<file path="config.mk">
export PLATFORM = asap7
export DESIGN_NAME = cache_way_ctrl_flat
export DESIGN_NICKNAME = d
export VERILOG_FILES = /design/src/rtl/cache_way_ctrl_if.sv /design/src/rtl/cache_way_ctrl.sv /design/src/flat_wrapper.sv
export SDC_FILE = /design/constraint.sdc
export NUM_CORES = 1
export LEC_CHECK = 0
export BUFFER_PORTS_ARGS = -buffer_cell BUFx4_ASAP7_75t_R
export CAP_MARGIN = 0
export CORE_MARGIN = 1
export CORE_UTILIZATION = 60
export CORNER = WC
export DETAILED_ROUTE_END_ITERATION = 6
export HOLD_SLACK_MARGIN = 8.0
export PLACE_DENSITY = 0.85
export REMOVE_ABC_BUFFERS = 1
export SLEW_MARGIN = 40
export SYNTH_ARGS = -nofsm -noshare
export SYNTH_HDL_FRONTEND = slang
export SYNTH_SLANG_ARGS = --single-unit
</file>
<file path="constraint.sdc">
# times in ps, capacitances in fF
create_clock -name clk -period 1280 [get_ports clk]
set_input_delay 128 -clock clk [delete_from_list [all_inputs] [get_ports clk]]
set_output_delay 128 -clock clk [all_outputs]
set_load 1 [all_outputs]
</file>
<file path="src/rtl/cache_way_ctrl_if.sv">
// Bundle between the 2-way cache controller, its two tag banks, the tag mux,
// the refill path and the requester.
interface cache_way_ctrl_if #(
  parameter int K     = 14,
  parameter int IDX_W = 4
);
  logic             req_valid;
  logic             req_ready;
  logic [IDX_W-1:0] req_idx;
  logic [K-1:0]     req_tag;
  logic             flush;
  logic [IDX_W-1:0] tag_rd_idx;
  logic [K-1:0]     tag1_q;
  logic [K-1:0]     tag2_q;
  logic             tag_we1;
  logic             tag_we2;
  logic [IDX_W-1:0] tag_wr_idx;
  logic [K-1:0]     tag_wr_data;
  logic             way_sel;
  logic             refill_req;
  logic             refill_ack;
  logic             resp_valid;
  logic             resp_hit;
  logic             resp_way;

  // controller side
  modport slave (
    input  req_valid, req_idx, req_tag, flush, tag1_q, tag2_q, refill_ack,
    output req_ready, tag_rd_idx, tag_we1, tag_we2, tag_wr_idx, tag_wr_data,
           way_sel, refill_req, resp_valid, resp_hit, resp_way
  );

  // requester / memory side
  modport master (
    output req_valid, req_idx, req_tag, flush, tag1_q, tag2_q, refill_ack,
    input  req_ready, tag_rd_idx, tag_we1, tag_we2, tag_wr_idx, tag_wr_data,
           way_sel, refill_req, resp_valid, resp_hit, resp_way
  );
endinterface

</file>
<file path="src/rtl/cache_way_ctrl.sv">
// Two-way set-associative tag lookup controller. Holds per-set valid and LRU
// bits; tags live in two external registered banks read one cycle ahead.
module cache_way_ctrl #(
  parameter int K     = 14,
  parameter int IDX_W = 4
) (
  input  logic             clk,
  input  logic             rst,
  cache_way_ctrl_if.slave  bus
);
  localparam int SETS = 1 << IDX_W;

  localparam logic [2:0] S_IDLE   = 3'd0;
  localparam logic [2:0] S_LOOKUP = 3'd1;
  localparam logic [2:0] S_REFILL = 3'd2;
  localparam logic [2:0] S_UPDATE = 3'd3;
  localparam logic [2:0] S_RESP   = 3'd4;

  logic [2:0]       state;
  logic [IDX_W-1:0] idx_q;
  logic [K-1:0]     tag_q;
  logic             way_q;
  logic             hit_q;
  logic [SETS-1:0]  valid1;
  logic [SETS-1:0]  valid2;
  logic [SETS-1:0]  lru;

  logic accept;
  logic hit1, hit2, victim;
  logic upd;

  // lookup compare and victim pick against the latched set
  always_comb begin
    hit1   = valid1[idx_q] && (bus.tag1_q == tag_q);
    hit2   = valid2[idx_q] && (bus.tag2_q == tag_q);
    victim = !valid1[idx_q] ? 1'b0 :
             !valid2[idx_q] ? 1'b1 : lru[idx_q];
  end

  // outputs decode from state; everything forced low while rst is high
  always_comb begin
    bus.req_ready   = !rst && (state == S_IDLE) && !bus.flush;
    accept          = bus.req_valid && bus.req_ready;
    upd             = !rst && (state == S_UPDATE);
    bus.tag_rd_idx  = rst ? '0 : (accept ? bus.req_idx : idx_q);
    bus.tag_we1     = upd && !way_q;
    bus.tag_we2     = upd && way_q;
    bus.tag_wr_idx  = upd ? idx_q : '0;
    bus.tag_wr_data = upd ? tag_q : '0;
    bus.way_sel     = !rst && way_q &&
                      ((state == S_REFILL) || (state == S_UPDATE) || (state == S_RESP));
    bus.refill_req  = !rst && (state == S_REFILL);
    bus.resp_valid  = !rst && (state == S_RESP);
    bus.resp_hit    = bus.resp_valid && hit_q;
    bus.resp_way    = bus.resp_valid && way_q;
  end

  // FSM plus valid/LRU bookkeeping
  always_ff @(posedge clk) begin
    if (rst) begin
      state  <= S_IDLE;
      idx_q  <= '0;
      tag_q  <= '0;
      way_q  <= 1'b0;
      hit_q  <= 1'b0;
      valid1 <= '0;
      valid2 <= '0;
      lru    <= '0;
    end else begin
      case (state)
        S_IDLE: begin
          if (bus.flush) begin
            valid1 <= '0;
            valid2 <= '0;
            lru    <= '0;
          end else if (accept) begin
            idx_q <= bus.req_idx;
            tag_q <= bus.req_tag;
            state <= S_LOOKUP;
          end
        end
        S_LOOKUP: begin
          if (hit1 || hit2) begin
            // way 0 wins a double hit; the other way becomes LRU
            way_q      <= !hit1;
            hit_q      <= 1'b1;
            lru[idx_q] <= hit1;
            state      <= S_RESP;
          end else begin
            way_q <= victim;
            hit_q <= 1'b0;
            state <= S_REFILL;
          end
        end
        S_REFILL: begin
          if (bus.refill_ack) state <= S_UPDATE;
        end
        S_UPDATE: begin
          if (way_q) valid2[idx_q] <= 1'b1;
          else       valid1[idx_q] <= 1'b1;
          lru[idx_q] <= !way_q;
          state      <= S_RESP;
        end
        S_RESP:  state <= S_IDLE;
        default: state <= S_IDLE;
      endcase
    end
  end
endmodule

</file>
<file path="src/flat_wrapper.sv">
// flat-port wrapper written by rule: the top's interface ports become plain ports
module cache_way_ctrl_flat 
#(
  parameter int K     = 14,
  parameter int IDX_W = 4
)
  (clk, rst, bus_req_valid, bus_req_idx, bus_req_tag, bus_flush, bus_tag1_q, bus_tag2_q, bus_refill_ack, bus_req_ready, bus_tag_rd_idx, bus_tag_we1, bus_tag_we2, bus_tag_wr_idx, bus_tag_wr_data, bus_way_sel, bus_refill_req, bus_resp_valid, bus_resp_hit, bus_resp_way);
  cache_way_ctrl_if #(.K(K), .IDX_W(IDX_W)) bus_i ();
  input  logic clk;
  input  logic rst;
  input wire logic [$bits(bus_i.req_valid)-1:0] bus_req_valid;
  input wire logic [$bits(bus_i.req_idx)-1:0] bus_req_idx;
  input wire logic [$bits(bus_i.req_tag)-1:0] bus_req_tag;
  input wire logic [$bits(bus_i.flush)-1:0] bus_flush;
  input wire logic [$bits(bus_i.tag1_q)-1:0] bus_tag1_q;
  input wire logic [$bits(bus_i.tag2_q)-1:0] bus_tag2_q;
  input wire logic [$bits(bus_i.refill_ack)-1:0] bus_refill_ack;
  output wire logic [$bits(bus_i.req_ready)-1:0] bus_req_ready;
  output wire logic [$bits(bus_i.tag_rd_idx)-1:0] bus_tag_rd_idx;
  output wire logic [$bits(bus_i.tag_we1)-1:0] bus_tag_we1;
  output wire logic [$bits(bus_i.tag_we2)-1:0] bus_tag_we2;
  output wire logic [$bits(bus_i.tag_wr_idx)-1:0] bus_tag_wr_idx;
  output wire logic [$bits(bus_i.tag_wr_data)-1:0] bus_tag_wr_data;
  output wire logic [$bits(bus_i.way_sel)-1:0] bus_way_sel;
  output wire logic [$bits(bus_i.refill_req)-1:0] bus_refill_req;
  output wire logic [$bits(bus_i.resp_valid)-1:0] bus_resp_valid;
  output wire logic [$bits(bus_i.resp_hit)-1:0] bus_resp_hit;
  output wire logic [$bits(bus_i.resp_way)-1:0] bus_resp_way;
  assign bus_i.req_valid = bus_req_valid;
  assign bus_i.req_idx = bus_req_idx;
  assign bus_i.req_tag = bus_req_tag;
  assign bus_i.flush = bus_flush;
  assign bus_i.tag1_q = bus_tag1_q;
  assign bus_i.tag2_q = bus_tag2_q;
  assign bus_i.refill_ack = bus_refill_ack;
  assign bus_req_ready = bus_i.req_ready;
  assign bus_tag_rd_idx = bus_i.tag_rd_idx;
  assign bus_tag_we1 = bus_i.tag_we1;
  assign bus_tag_we2 = bus_i.tag_we2;
  assign bus_tag_wr_idx = bus_i.tag_wr_idx;
  assign bus_tag_wr_data = bus_i.tag_wr_data;
  assign bus_way_sel = bus_i.way_sel;
  assign bus_refill_req = bus_i.refill_req;
  assign bus_resp_valid = bus_i.resp_valid;
  assign bus_resp_hit = bus_i.resp_hit;
  assign bus_resp_way = bus_i.resp_way;
  cache_way_ctrl #(.K(K), .IDX_W(IDX_W)) u_core (.clk(clk), .rst(rst), .bus(bus_i));
endmodule
</file>
==> impl_metrics.ini, run 1 <==
[status]
status = finished clean

[final_layout]
ff_latch_area_um2 = 20.7
finalNetCount = 673
fillerInstances = 568
fin_cells = 705
multi_input_area_um2 = 43.6
syn2layout_area_growth_pct = 14.1
fin_util_pct = 71.1
diodes = 0
drive_gt1_share_pct = 40.7

[die]
initial_core_util_pct = 62.4
die_w_um = 12.9
die_h_um = 12.9
die_area_um2 = 166
coreArea_um2 = 114
fp-row-count = 39
ios = 81

[global_route]
grt.total_usage_pct = 11.6
grt_start_max_net_pins = 40
grt_pass1_wl_mm = 2.48
grt_overflow_total = 0
grt_pass1_vias = 5034

[setup_path]
cp.arrival_ps = 808
crit_path_max_fanout = 28
crit_type = flip-flop to flip-flop
cp.required_ps = 1347
end_kind = flip-flop
startpoint_type = flip-flop
reg2reg_depth = 11

[job]
drv_cap = 0

[cts]
clk_pin_slew_ps = 38
postCtsSetupBuffers = 0
ctsResizeCount = 0
cts_buffer_depth = 2
cts_buffers = 9
h-tree-depth = 3
cts_tree = done
cts.sinks = 71
clkLatencyLatePin_ps = 95
cts_hold_buf = 0
cts_root_buf = BUFx4

[timing]
drv_slew = 0
min_period_ps = 741
fin_skew_ps = 6.90
rsz0062_at_grt = no
finalSetupTns_ps = 0
worst_slew_pin_slew_ps = 189
relSlewSlack_pct = 41.0
hold_viol = 0
holdWs_ps = 76.8
finalSetupViolCount = 0
fin_crit_sh_pct = 57.9
fmax_ghz = 1.35

[hold_path]
min_path_type = flip-flop to flip-flop
holdPathStages = 1

[power_and_ir_drop]
power_frac_clock_pct = 35.6
ir_drop_mv = 1.28
pwr-share-comb_pct = 21.0
p_switching_mw = 0.0366
leakagePower_nw = 1090
internal_power_mw = 0.0979
seqPwrFrac_pct = 43.5
swShare_pct = 27.0
power.density_nw_per_um2 = 1680

[detailed_routing]
drt_iter0_markers = 117
wl_per_cell_um = 2.25
via_count = 5632
post-route-drc-count = 0
vias_per_cell = 7.99
firstDrtPassIters = 4
drt-total-wl_mm = 1.58
drtAntennaViolNets = 0

[place]
place_inst = 683
hpwl_mm = 1.18
place_congestion = 0.592
io_buffers = 80

[yosys]
netlist_instances = 572
synth-seq-cells = 71
syn-cell-area_um2 = 70.9
synth_area_per_cell_um2 = 0.124
ys_seq_area_share_pct = 29.2
ys_types = 36
yosys_warnings = 1
worst max-delay path: stages, from the launching register on:
cell and delay [ps]:
DFFHQNx2 149, BUFx2 121, AND2x2 69, AO211x2 47
OR3x1 26, AND4x1 48, AO22x1 57, BUFx3 48
OAI21x1 26, BUFx3 47, BUFx3 39, AOI211x1 23
logic make-up after synthesis:
kind of cell              Yosys count  synth area share, %
and+or+nand+nor                   210                 27.9
AOI/OAI and AO/OA                 171                 29.0
buffers and inverters             100                 9.33
DFF                                71                 29.2
xor gates and xnor gates           20                 4.61
state kept, by name, summed over array words and instances, names as in the netlist:
register and cells:
u_core.way_q 1, u_core.valid2 16, u_core.hit_q 1, u_core.valid1 16, u_core.state 3, u_core.idx_q 4, u_core.lru 16, u_core.tag_q 14
cell usage after synthesis (all sizes together):
| library cell | instances | area share, % |
|---|---|---|
| AND2 | 15 | 1.9 |
| AND3 | 14 | 1.7 |
| AND4 | 7 | 1.0 |
| AND5 | 2 | 0.33 |
| AO21 | 8 | 0.99 |
| AO211 | 2 | 0.66 |
| AO22 | 2 | 0.37 |
| AO221 | 2 | 0.41 |
| AOI21 | 30 | 4.9 |
| AOI211 | 18 | 4.4 |
| AOI22 | 1 | 0.21 |
| BUF | 64 | 7.1 |
| DFFHQN | 71 | 29 |
| INV | 36 | 2.2 |
| NAND2 | 34 | 4.3 |
| NOR2 | 42 | 5.2 |
| NOR3 | 4 | 0.90 |
| OA21 | 43 | 6.2 |
| OA211 | 44 | 7.2 |
| OA33 | 2 | 0.41 |
| OAI21 | 18 | 3.0 |
| OAI22 | 1 | 0.21 |
| OR2 | 7 | 0.86 |
| OR3 | 54 | 6.7 |
| OR4 | 11 | 1.6 |
| OR5 | 20 | 3.4 |
| XNOR2 | 9 | 2.1 |
| XOR2 | 11 | 2.5 |
area by class of cell:
type                       instances  area share (%)
clock inverter                     3           0.360
timing repair buffer             103            12.7
clock buffer                      13            2.72
inverter                          36            1.95
multi-input combinational        401            53.9
sequential                        71            25.6
tap                               78            2.81
worst paths after layout:
kind                        to  slack (ps)               from
max             u_core.lru[10]         539    u_core.idx_q[1]
min          u_core.valid1[11]          77  u_core.valid1[11]
max reg2reg     u_core.lru[10]         539    u_core.idx_q[1]
min reg2reg  u_core.valid1[11]          77  u_core.valid1[11]
metal layers:
metal	wire, µm	GRT usage (%)	vias to the layer above	part of all wire [%]
M1	-	-	2137	-
M2	568	27.9	2932	36
M3	743	21.9	496	47
M4	208	3.19	67	13
M5	63	3.84	0	4.0
M6	0	0	0	0
M7	0	0	-	0
power groups by stage:
stage | Sequential, mW | Clock (mW) | Combinational (mW)
4_1_cts | 0.0591 | 0.0484 | 0.0276
2_1_floorplan | 0.0608 | 0 | 0.0196
3_5_place_dp | 0.0611 | 0 | 0.0276
5_1_grt | 0.0591 | 0.0504 | 0.0295
3_3_place_gp | 0.0613 | 0 | 0.0265
6_report | 0.0590 | 0.0482 | 0.0284
cell usage in the layout, fill, tap and decap left out, drive strengths merged, types with 4 or more instances in the layout:
master  instances
OR4            11
NOR2           42
OR2             7
AOI211         18
XNOR2           9
AO21            8
DFFHQN         71
AND4            7
OA21           43
OR5            20
AND3           14
NAND2          34
OA211          44
BUF           116
NOR3            4
AOI21          30
XOR2           11
OAI21          18
OR3            54
INV            39
AND2           15
through the flow:
| step | cell area, µm² | worst slack, ps | power [mW] |
|---|---|---|---|
| after detailed placement | 77.8 | 559 | 0.0886 |
| after global routing | 80.9 | 521 | 0.139 |
| after floorplan | 65.9 | 444 | 0.0804 |
| after global placement | 76.8 | 471 | 0.0878 |
| after CTS | 80.2 | 509 | 0.135 |
| final | 80.9 | 539 | 0.136 |
Note: power is estimated with default switching activity, not from simulation.
==> inputs of run 2 (changes only) <==
--- a/config.mk
+++ b/config.mk
@@ -5,14 +5,15 @@
 export SDC_FILE = /design/constraint.sdc
 export NUM_CORES = 1
 export LEC_CHECK = 0
+export ABC_AREA = 1
 export BUFFER_PORTS_ARGS = -buffer_cell BUFx4_ASAP7_75t_R
 export CAP_MARGIN = 0
 export CORE_MARGIN = 1
-export CORE_UTILIZATION = 60
+export CORE_UTILIZATION = 53
 export CORNER = WC
 export DETAILED_ROUTE_END_ITERATION = 6
 export HOLD_SLACK_MARGIN = 8.0
-export PLACE_DENSITY = 0.85
+export PLACE_DENSITY = 0.8
 export REMOVE_ABC_BUFFERS = 1
 export SLEW_MARGIN = 40
 export SYNTH_ARGS = -nofsm -noshare
==> constraint.sdc (replaced) <==
# times in ps, capacitances in fF
create_clock -name clk -period 673 [get_ports clk]
set_input_delay 67.3 -clock clk [delete_from_list [all_inputs] [get_ports clk]]
set_output_delay 67.3 -clock clk [all_outputs]
set_load 1 [all_outputs]
==> run 2 against run 1 <==
  * Register-to-register slack worse by 470 ps
  * Critical endpoint is now u_core.lru[5]
  * Routed wire length rose by 0.19%
  * Cell area grew 8.5%
  * Sequential cell count unchanged
  * Setup slack lost 470 ps
  * Non-clock buffer count decreased by 10
  * Die area grew 19%
  * Clock-buffer cell count is 2 higher
  * Core utilization is 9.5 points lower
  * Critical path depth is 1 lower
  * Sequential share of layout area is 2.0 points lower
  * Largest power group is now combinational cells
==> impl_metrics.ini, run 2 <==
[setup_path]
cp.required_ps = 744
timing.rr.start = u_core.idx_q[0]
crit_type = flip-flop to flip-flop
rrSetupSlack_ps = 68
reg2reg_to = u_core.lru[5]
cp.arrival_ps = 677
end_kind = flip-flop
startpoint_type = flip-flop
crit_path_max_fanout = 16
reg2reg_depth = 10

[yosys]
ys_top_cells_by_count = INVx1 (80), DFFHQNx1 (71), NOR2x1 (63)
async_flop_share_pct = 0
ys_types = 32
synth_compound_area_share_pct = 23.7
yosys_warnings = 1
synth_adder_area_share_pct = 0
ys_top_cells_by_area = DFFHQNx1 (27%), NOR2x1 (7.2%), AND2x2 (7.0%)
synth-seq-cells = 71
synth_comb_area_leader = simple AND/OR/NAND/NOR gates
syn-cell-area_um2 = 76.9
synth_area_per_cell_um2 = 0.117
synth-xor-area-share_pct = 5.84
yosysMostFrequentCell = INVx1
synthSimpleGateAreaFrac_pct = 34.0
synth.top_cell.area_share_pct = 26.9
dominantRegCellSynth = DFFHQNx1
yosys.area.top_type = DFFHQNx1
ys_seq_area_share_pct = 26.9
netlist_instances = 660

[die]
die_area_um2 = 197
fp-row-count = 44
die_w_um = 14.0
die_h_um = 14.0
coreArea_um2 = 142
ios = 81
initial_core_util_pct = 54.0

[timing]
fin_ws_ps = 67.7
rsz0062_at_grt = no
fin_crit_sh_pct = 89.9
relSlewSlack_pct = 47.8
finalSetupViolCount = 0
min_period_ps = 605
hold_viol = 0
drv_slew = 0
fin_skew_ps = 6.37
worst_slew_pin_slew_ps = 167
fmax_ghz = 1.65

[cts]
clkLatencyLatePin_ps = 94
cts_buffer_depth = 2
postCtsSetupBuffers = 0
cts_hold_buf = 0
cts_buffers = 9
cts_tree = done
ctsResizeCount = 0
h-tree-depth = 3
clk_pin_slew_ps = 36
cts.sinks = 71
cts_root_buf = BUFx4

[place]
place_inst = 799
post-place-ws_ps = 79.1
hpwl_mm = 1.25
io_buffers = 80
place_congestion = 0.582

[detailed_routing]
firstDrtPassIters = 3
drt_iter0_markers = 89
drt-total-wl_mm = 1.59
via_count = 5596
wl_m3_um = 779
vias_per_cell = 6.85
drtAntennaViolNets = 0
wl_m4_um = 167
post-route-drc-count = 0
wl_per_cell_um = 1.94
drt-m2-wl_um = 582

[global_route]
grt_overflow_total = 0
grt_start_max_net_pins = 33
grt_pass1_vias = 5505
grt_pass1_wl_mm = 2.54
grt.total_usage_pct = 10.2

[final_layout]
reg_top3 = u_core.lru x16, u_core.valid1 x16, u_core.valid2 x16
fin_cells = 817
diodes = 0
finalNetCount = 775
mostFrequentLayoutCells = BUFx4 (89), INVx1 (78), DFFHQNx1 (70)
drive_gt1_share_pct = 37.2
multi_input_area_um2 = 48.9
ff_latch_area_um2 = 20.7
fillerInstances = 757
mostFrequentLayoutCell = BUFx4
syn2layout_area_growth_pct = 14.1

[hold_path]
min_path_type = primary input to flip-flop
hold-path-endpoint = u_core.way_q
holdPathStages = 2
worst_hold_startpoint = rst

[power_and_ir_drop]
leakagePower_nw = 1220
power.density_nw_per_um2 = 4050
ir_drop_mv = 1.52

[job]
drv_cap = 0

[status]
status = finished clean
run 2: cell types whose count changed after synthesis, sizes merged, moves of 18 or more:
cell,delta
NOR2,+35
OAI21,+23
AO21,+32
NAND2,+26
AOI211,-18
OR3,-37
OR5,-20
INV,+48
AND2,+47
OA211,-36
AND3,+21
BUF,-24
run 2: cell families after synthesis:
kind of cell	count (synthesis)
buffers and inverters	124
flip-flops	71
XOR/XNOR	28
AND/OR/NAND/NOR	270
AO/OA/AOI/OAI	167
run 2: area by class of cell:
| type | count | share of cell area (%) |
|---|---|---|
| inverters | 84 | 4.43 |
| flip-flops and latches | 71 | 23.6 |
| repair buffers | 93 | 10.4 |
| well taps | 88 | 2.92 |
| multi-input cells | 465 | 55.7 |
| clock inverters | 1 | 0.0830 |
| clock buffers | 15 | 2.87 |
run 2: how the worst max path moves through the flow:
stage / start / endpoint / slack, ps / cells past startpoint
after floorplan: u_core.state[0] / u_core.lru[10] / -134 / 7
after global placement: u_core.idx_q[0] / u_core.lru[2] / 87 / 10
after detailed placement: u_core.idx_q[0] / u_core.lru[2] / 79 / 10
after CTS: u_core.idx_q[0] / u_core.lru[2] / 70 / 10
after global routing: u_core.idx_q[0] / u_core.lru[2] / 46 / 10
final: u_core.idx_q[0] / u_core.lru[5] / 68 / 10
run 2: per-layer routing:
layer | up-vias | share of wire, % | track usage (%)
M4 | 62 | 11 | 3.32
M2 | 2920 | 37 | 22.5
M6 | 0 | 0 | 0
M1 | 2251 | - | -
M5 | 0 | 3.5 | 2.89
M7 | - | 0 | 0
M3 | 363 | 49 | 20.8
run 2: critical path: stages (launching register included):
cell,delay [ps]
DFFHQNx1,143
NOR2x1,102
AOI21x1,37
NAND3x1,37
NAND2x1,32
NOR2x2,31
AOI21x1,32
AOI21x1,23
BUFx2,79
OAI21x1,40
NOR2x2,20
run 2: metrics by stage:
| step | util (%) | TNS, ps | power, mW | area (µm²) | hold WS, ps |
|---|---|---|---|---|---|
| 6_report | 61.6 | 0 | 0.355 | 87.8 | 25.1 |
| 3_3_place_gp | 59.7 | 0 | 0.262 | 85.0 | 98.2 |
| 5_1_grt | 61.6 | 0 | 0.366 | 87.8 | 22.5 |
| 2_1_floorplan | - | -2099 | 0.239 | 73.4 | 58.6 |
| 4_1_cts | 61.5 | 0 | 0.356 | 87.6 | 24.6 |
| 3_5_place_dp | 59.7 | 0 | 0.263 | 85.0 | 97.9 |
run 2: power by group:
group | switching, mW | internal, mW | total, mW
logic | 0.0767 | 0.0537 | 0.131
registers | 0.00978 | 0.118 | 0.128
clock network | 0.0365 | 0.0592 | 0.0957
==> inputs of run 3 (changes only) <==
--- a/config.mk
+++ b/config.mk
@@ -13,7 +13,7 @@
 export CORNER = WC
 export DETAILED_ROUTE_END_ITERATION = 6
 export HOLD_SLACK_MARGIN = 8.0
-export PLACE_DENSITY = 0.8
+export PLACE_DENSITY = 0.9
 export REMOVE_ABC_BUFFERS = 1
 export SLEW_MARGIN = 40
 export SYNTH_ARGS = -nofsm -noshare
==> run 3 against run 2 <==
  * Via count grew 1.3%
  * First-iteration DRC count shrank 6.7%
  * Critical path depth shrank 5
  * Largest cell class unchanged
  * Largest power group unchanged
  * Highest routed layer unchanged
==> impl_metrics.ini, run 3 (synthesis results as in run 2) <==
[status]
status = finished clean

[setup_path]
worst_path_largest_cell_delay_ps = 114
startpoint_type = flip-flop
cp_cell_sequence = INVx1, AND3x1, BUFx6f, AND3x1, BUFx4
crit_type = flip-flop to primary output
end_kind = primary output
cp_top_family = simple AND/OR/NAND/NOR gates
crit_path_max_fanout = 24
critPathBufInv = 3
cp.arrival_ps = 515
path_common_cell = AND3x1
cp.required_ps = 606
rrSetupSlack_ps = 99
crit_slowest_cell = AND3x1

[cts]
cts_root_buf = BUFx4
cts_buffers = 9
ctsResizeCount = 0
cts.sinks = 71
cts_buffer_depth = 2
cts_tree = done
clk_pin_slew_ps = 35
clkLatencyLatePin_ps = 94
cts_hold_buf = 0
h-tree-depth = 3
postCtsSetupBuffers = 0

[detailed_routing]
via_count = 5668
post-route-drc-count = 0
wl_per_cell_um = 1.98
vias_per_cell = 6.95
drt_iter0_markers = 83
firstDrtPassIters = 4
top_layer_used = M5
wl_m4_um = 181
drt-total-wl_mm = 1.61
wl_m3_um = 839
drtAntennaViolNets = 0
drt-m2-wl_um = 546

[global_route]
grt.total_usage_pct = 10.3
grt_start_max_net_pins = 33
grt_pass1_vias = 5437
grt_overflow_total = 0
grt_pass1_wl_mm = 2.59

[die]
die_h_um = 14.0
die_area_um2 = 197
ios = 81
coreArea_um2 = 142
die_w_um = 14.0
initial_core_util_pct = 54.0
fp-row-count = 44

[timing]
finalSetupViolCount = 0
relSlewSlack_pct = 44.8
worst_slew_pin_slew_ps = 177
hold_viol = 0
fmax_ghz = 1.72
rsz0062_at_grt = no
fin_crit_sh_pct = 86.5
min_period_ps = 582
holdWs_ps = 27.7
fin_skew_ps = 6.46
drv_slew = 0

[power_and_ir_drop]
pwr-share-comb_pct = 40.4
swShare_pct = 37.4
power.density_nw_per_um2 = 3760
power_frac_clock_pct = 20.2
leakagePower_nw = 1200
total_power_mw = 0.327
p_switching_mw = 0.122
seqPwrFrac_pct = 39.5
internal_power_mw = 0.203
ir_drop_mv = 1.26

[final_layout]
finalNetCount = 774
syn2layout_area_growth_pct = 12.9
mostFrequentLayoutCell = BUFx4
diodes = 0
reg_top3 = u_core.lru x16, u_core.valid1 x16, u_core.valid2 x16
mostFrequentLayoutCells = BUFx4 (89), INVx1 (78), DFFHQNx1 (69)
drive_gt1_share_pct = 37.2

[place]
place_congestion = 0.595
io_buffers = 80
hpwl_mm = 1.27

[hold_path]
min_path_type = primary input to flip-flop

[job]
drv_cap = 0
[run 3: cell types whose count changed in the layout (fill, tap and decap cells not counted), sizes merged]
cell / delta
BUF: -2
INV: +1
[run 3: cell type report]
type                            count  area, µm²
Tap cell                           88       2.57
Inverter                           84       3.89
Clock inverter                      2      0.146
Timing Repair Buffer               92       9.19
Sequential cell                    71       20.7
Clock buffer                       14       1.50
Multi-Input combinational cell    465       48.9
Fill cell                         675       55.5
[run 3: stage by stage]
| step | cells | util (%) | setup TNS (ps) | setup slack [ps] | instance area (µm²) |
|---|---|---|---|---|---|
| 2_1_floorplan | 620 | - | -2099 | -134 | 73.4 |
| 3_3_place_gp | 798 | 59.7 | 0 | 106 | 85.0 |
| 3_5_place_dp | 798 | 59.7 | 0 | 94.9 | 85.0 |
| 4_1_cts | 814 | 60.9 | 0 | 87.7 | 86.7 |
| 5_1_grt | 816 | 61.0 | 0 | 67.8 | 86.9 |
| 6_report | 816 | 61.0 | 0 | 90.7 | 86.9 |
[run 3: worst reg2reg max path, delay by kind of cell, from the launching register on]
family,cells,stage delay [ps]
buf+inv,2,102
flops,1,148
simple gates,6,205
compound gates,3,98
[run 3: metal layers]
layer	vias up	track usage (%)
M1	2249	-
M2	2975	20.9
M3	383	22.1
M4	61	4.03
M5	0	2.53
M6	0	0
M7	-	0
[run 3: worst paths after layout]
check | end | cells after the start | from
worst min register to register | u_core.hit_q | 2 | u_core.hit_q
worst min-delay path | u_core.way_q | 2 | rst
worst max-delay path | bus_tag_we1 | 5 | u_core.state[1]
worst max register to register | u_core.lru[7] | 11 | u_core.idx_q[0]
[run 3: power by group through the flow]
stage	Clock [mW]	Combinational [mW]	Sequential, mW
2_1_floorplan	0	0.107	0.133
3_3_place_gp	0	0.128	0.132
3_5_place_dp	0	0.130	0.133
4_1_cts	0.0657	0.131	0.129
5_1_grt	0.0687	0.137	0.130
6_report	0.0658	0.132	0.129
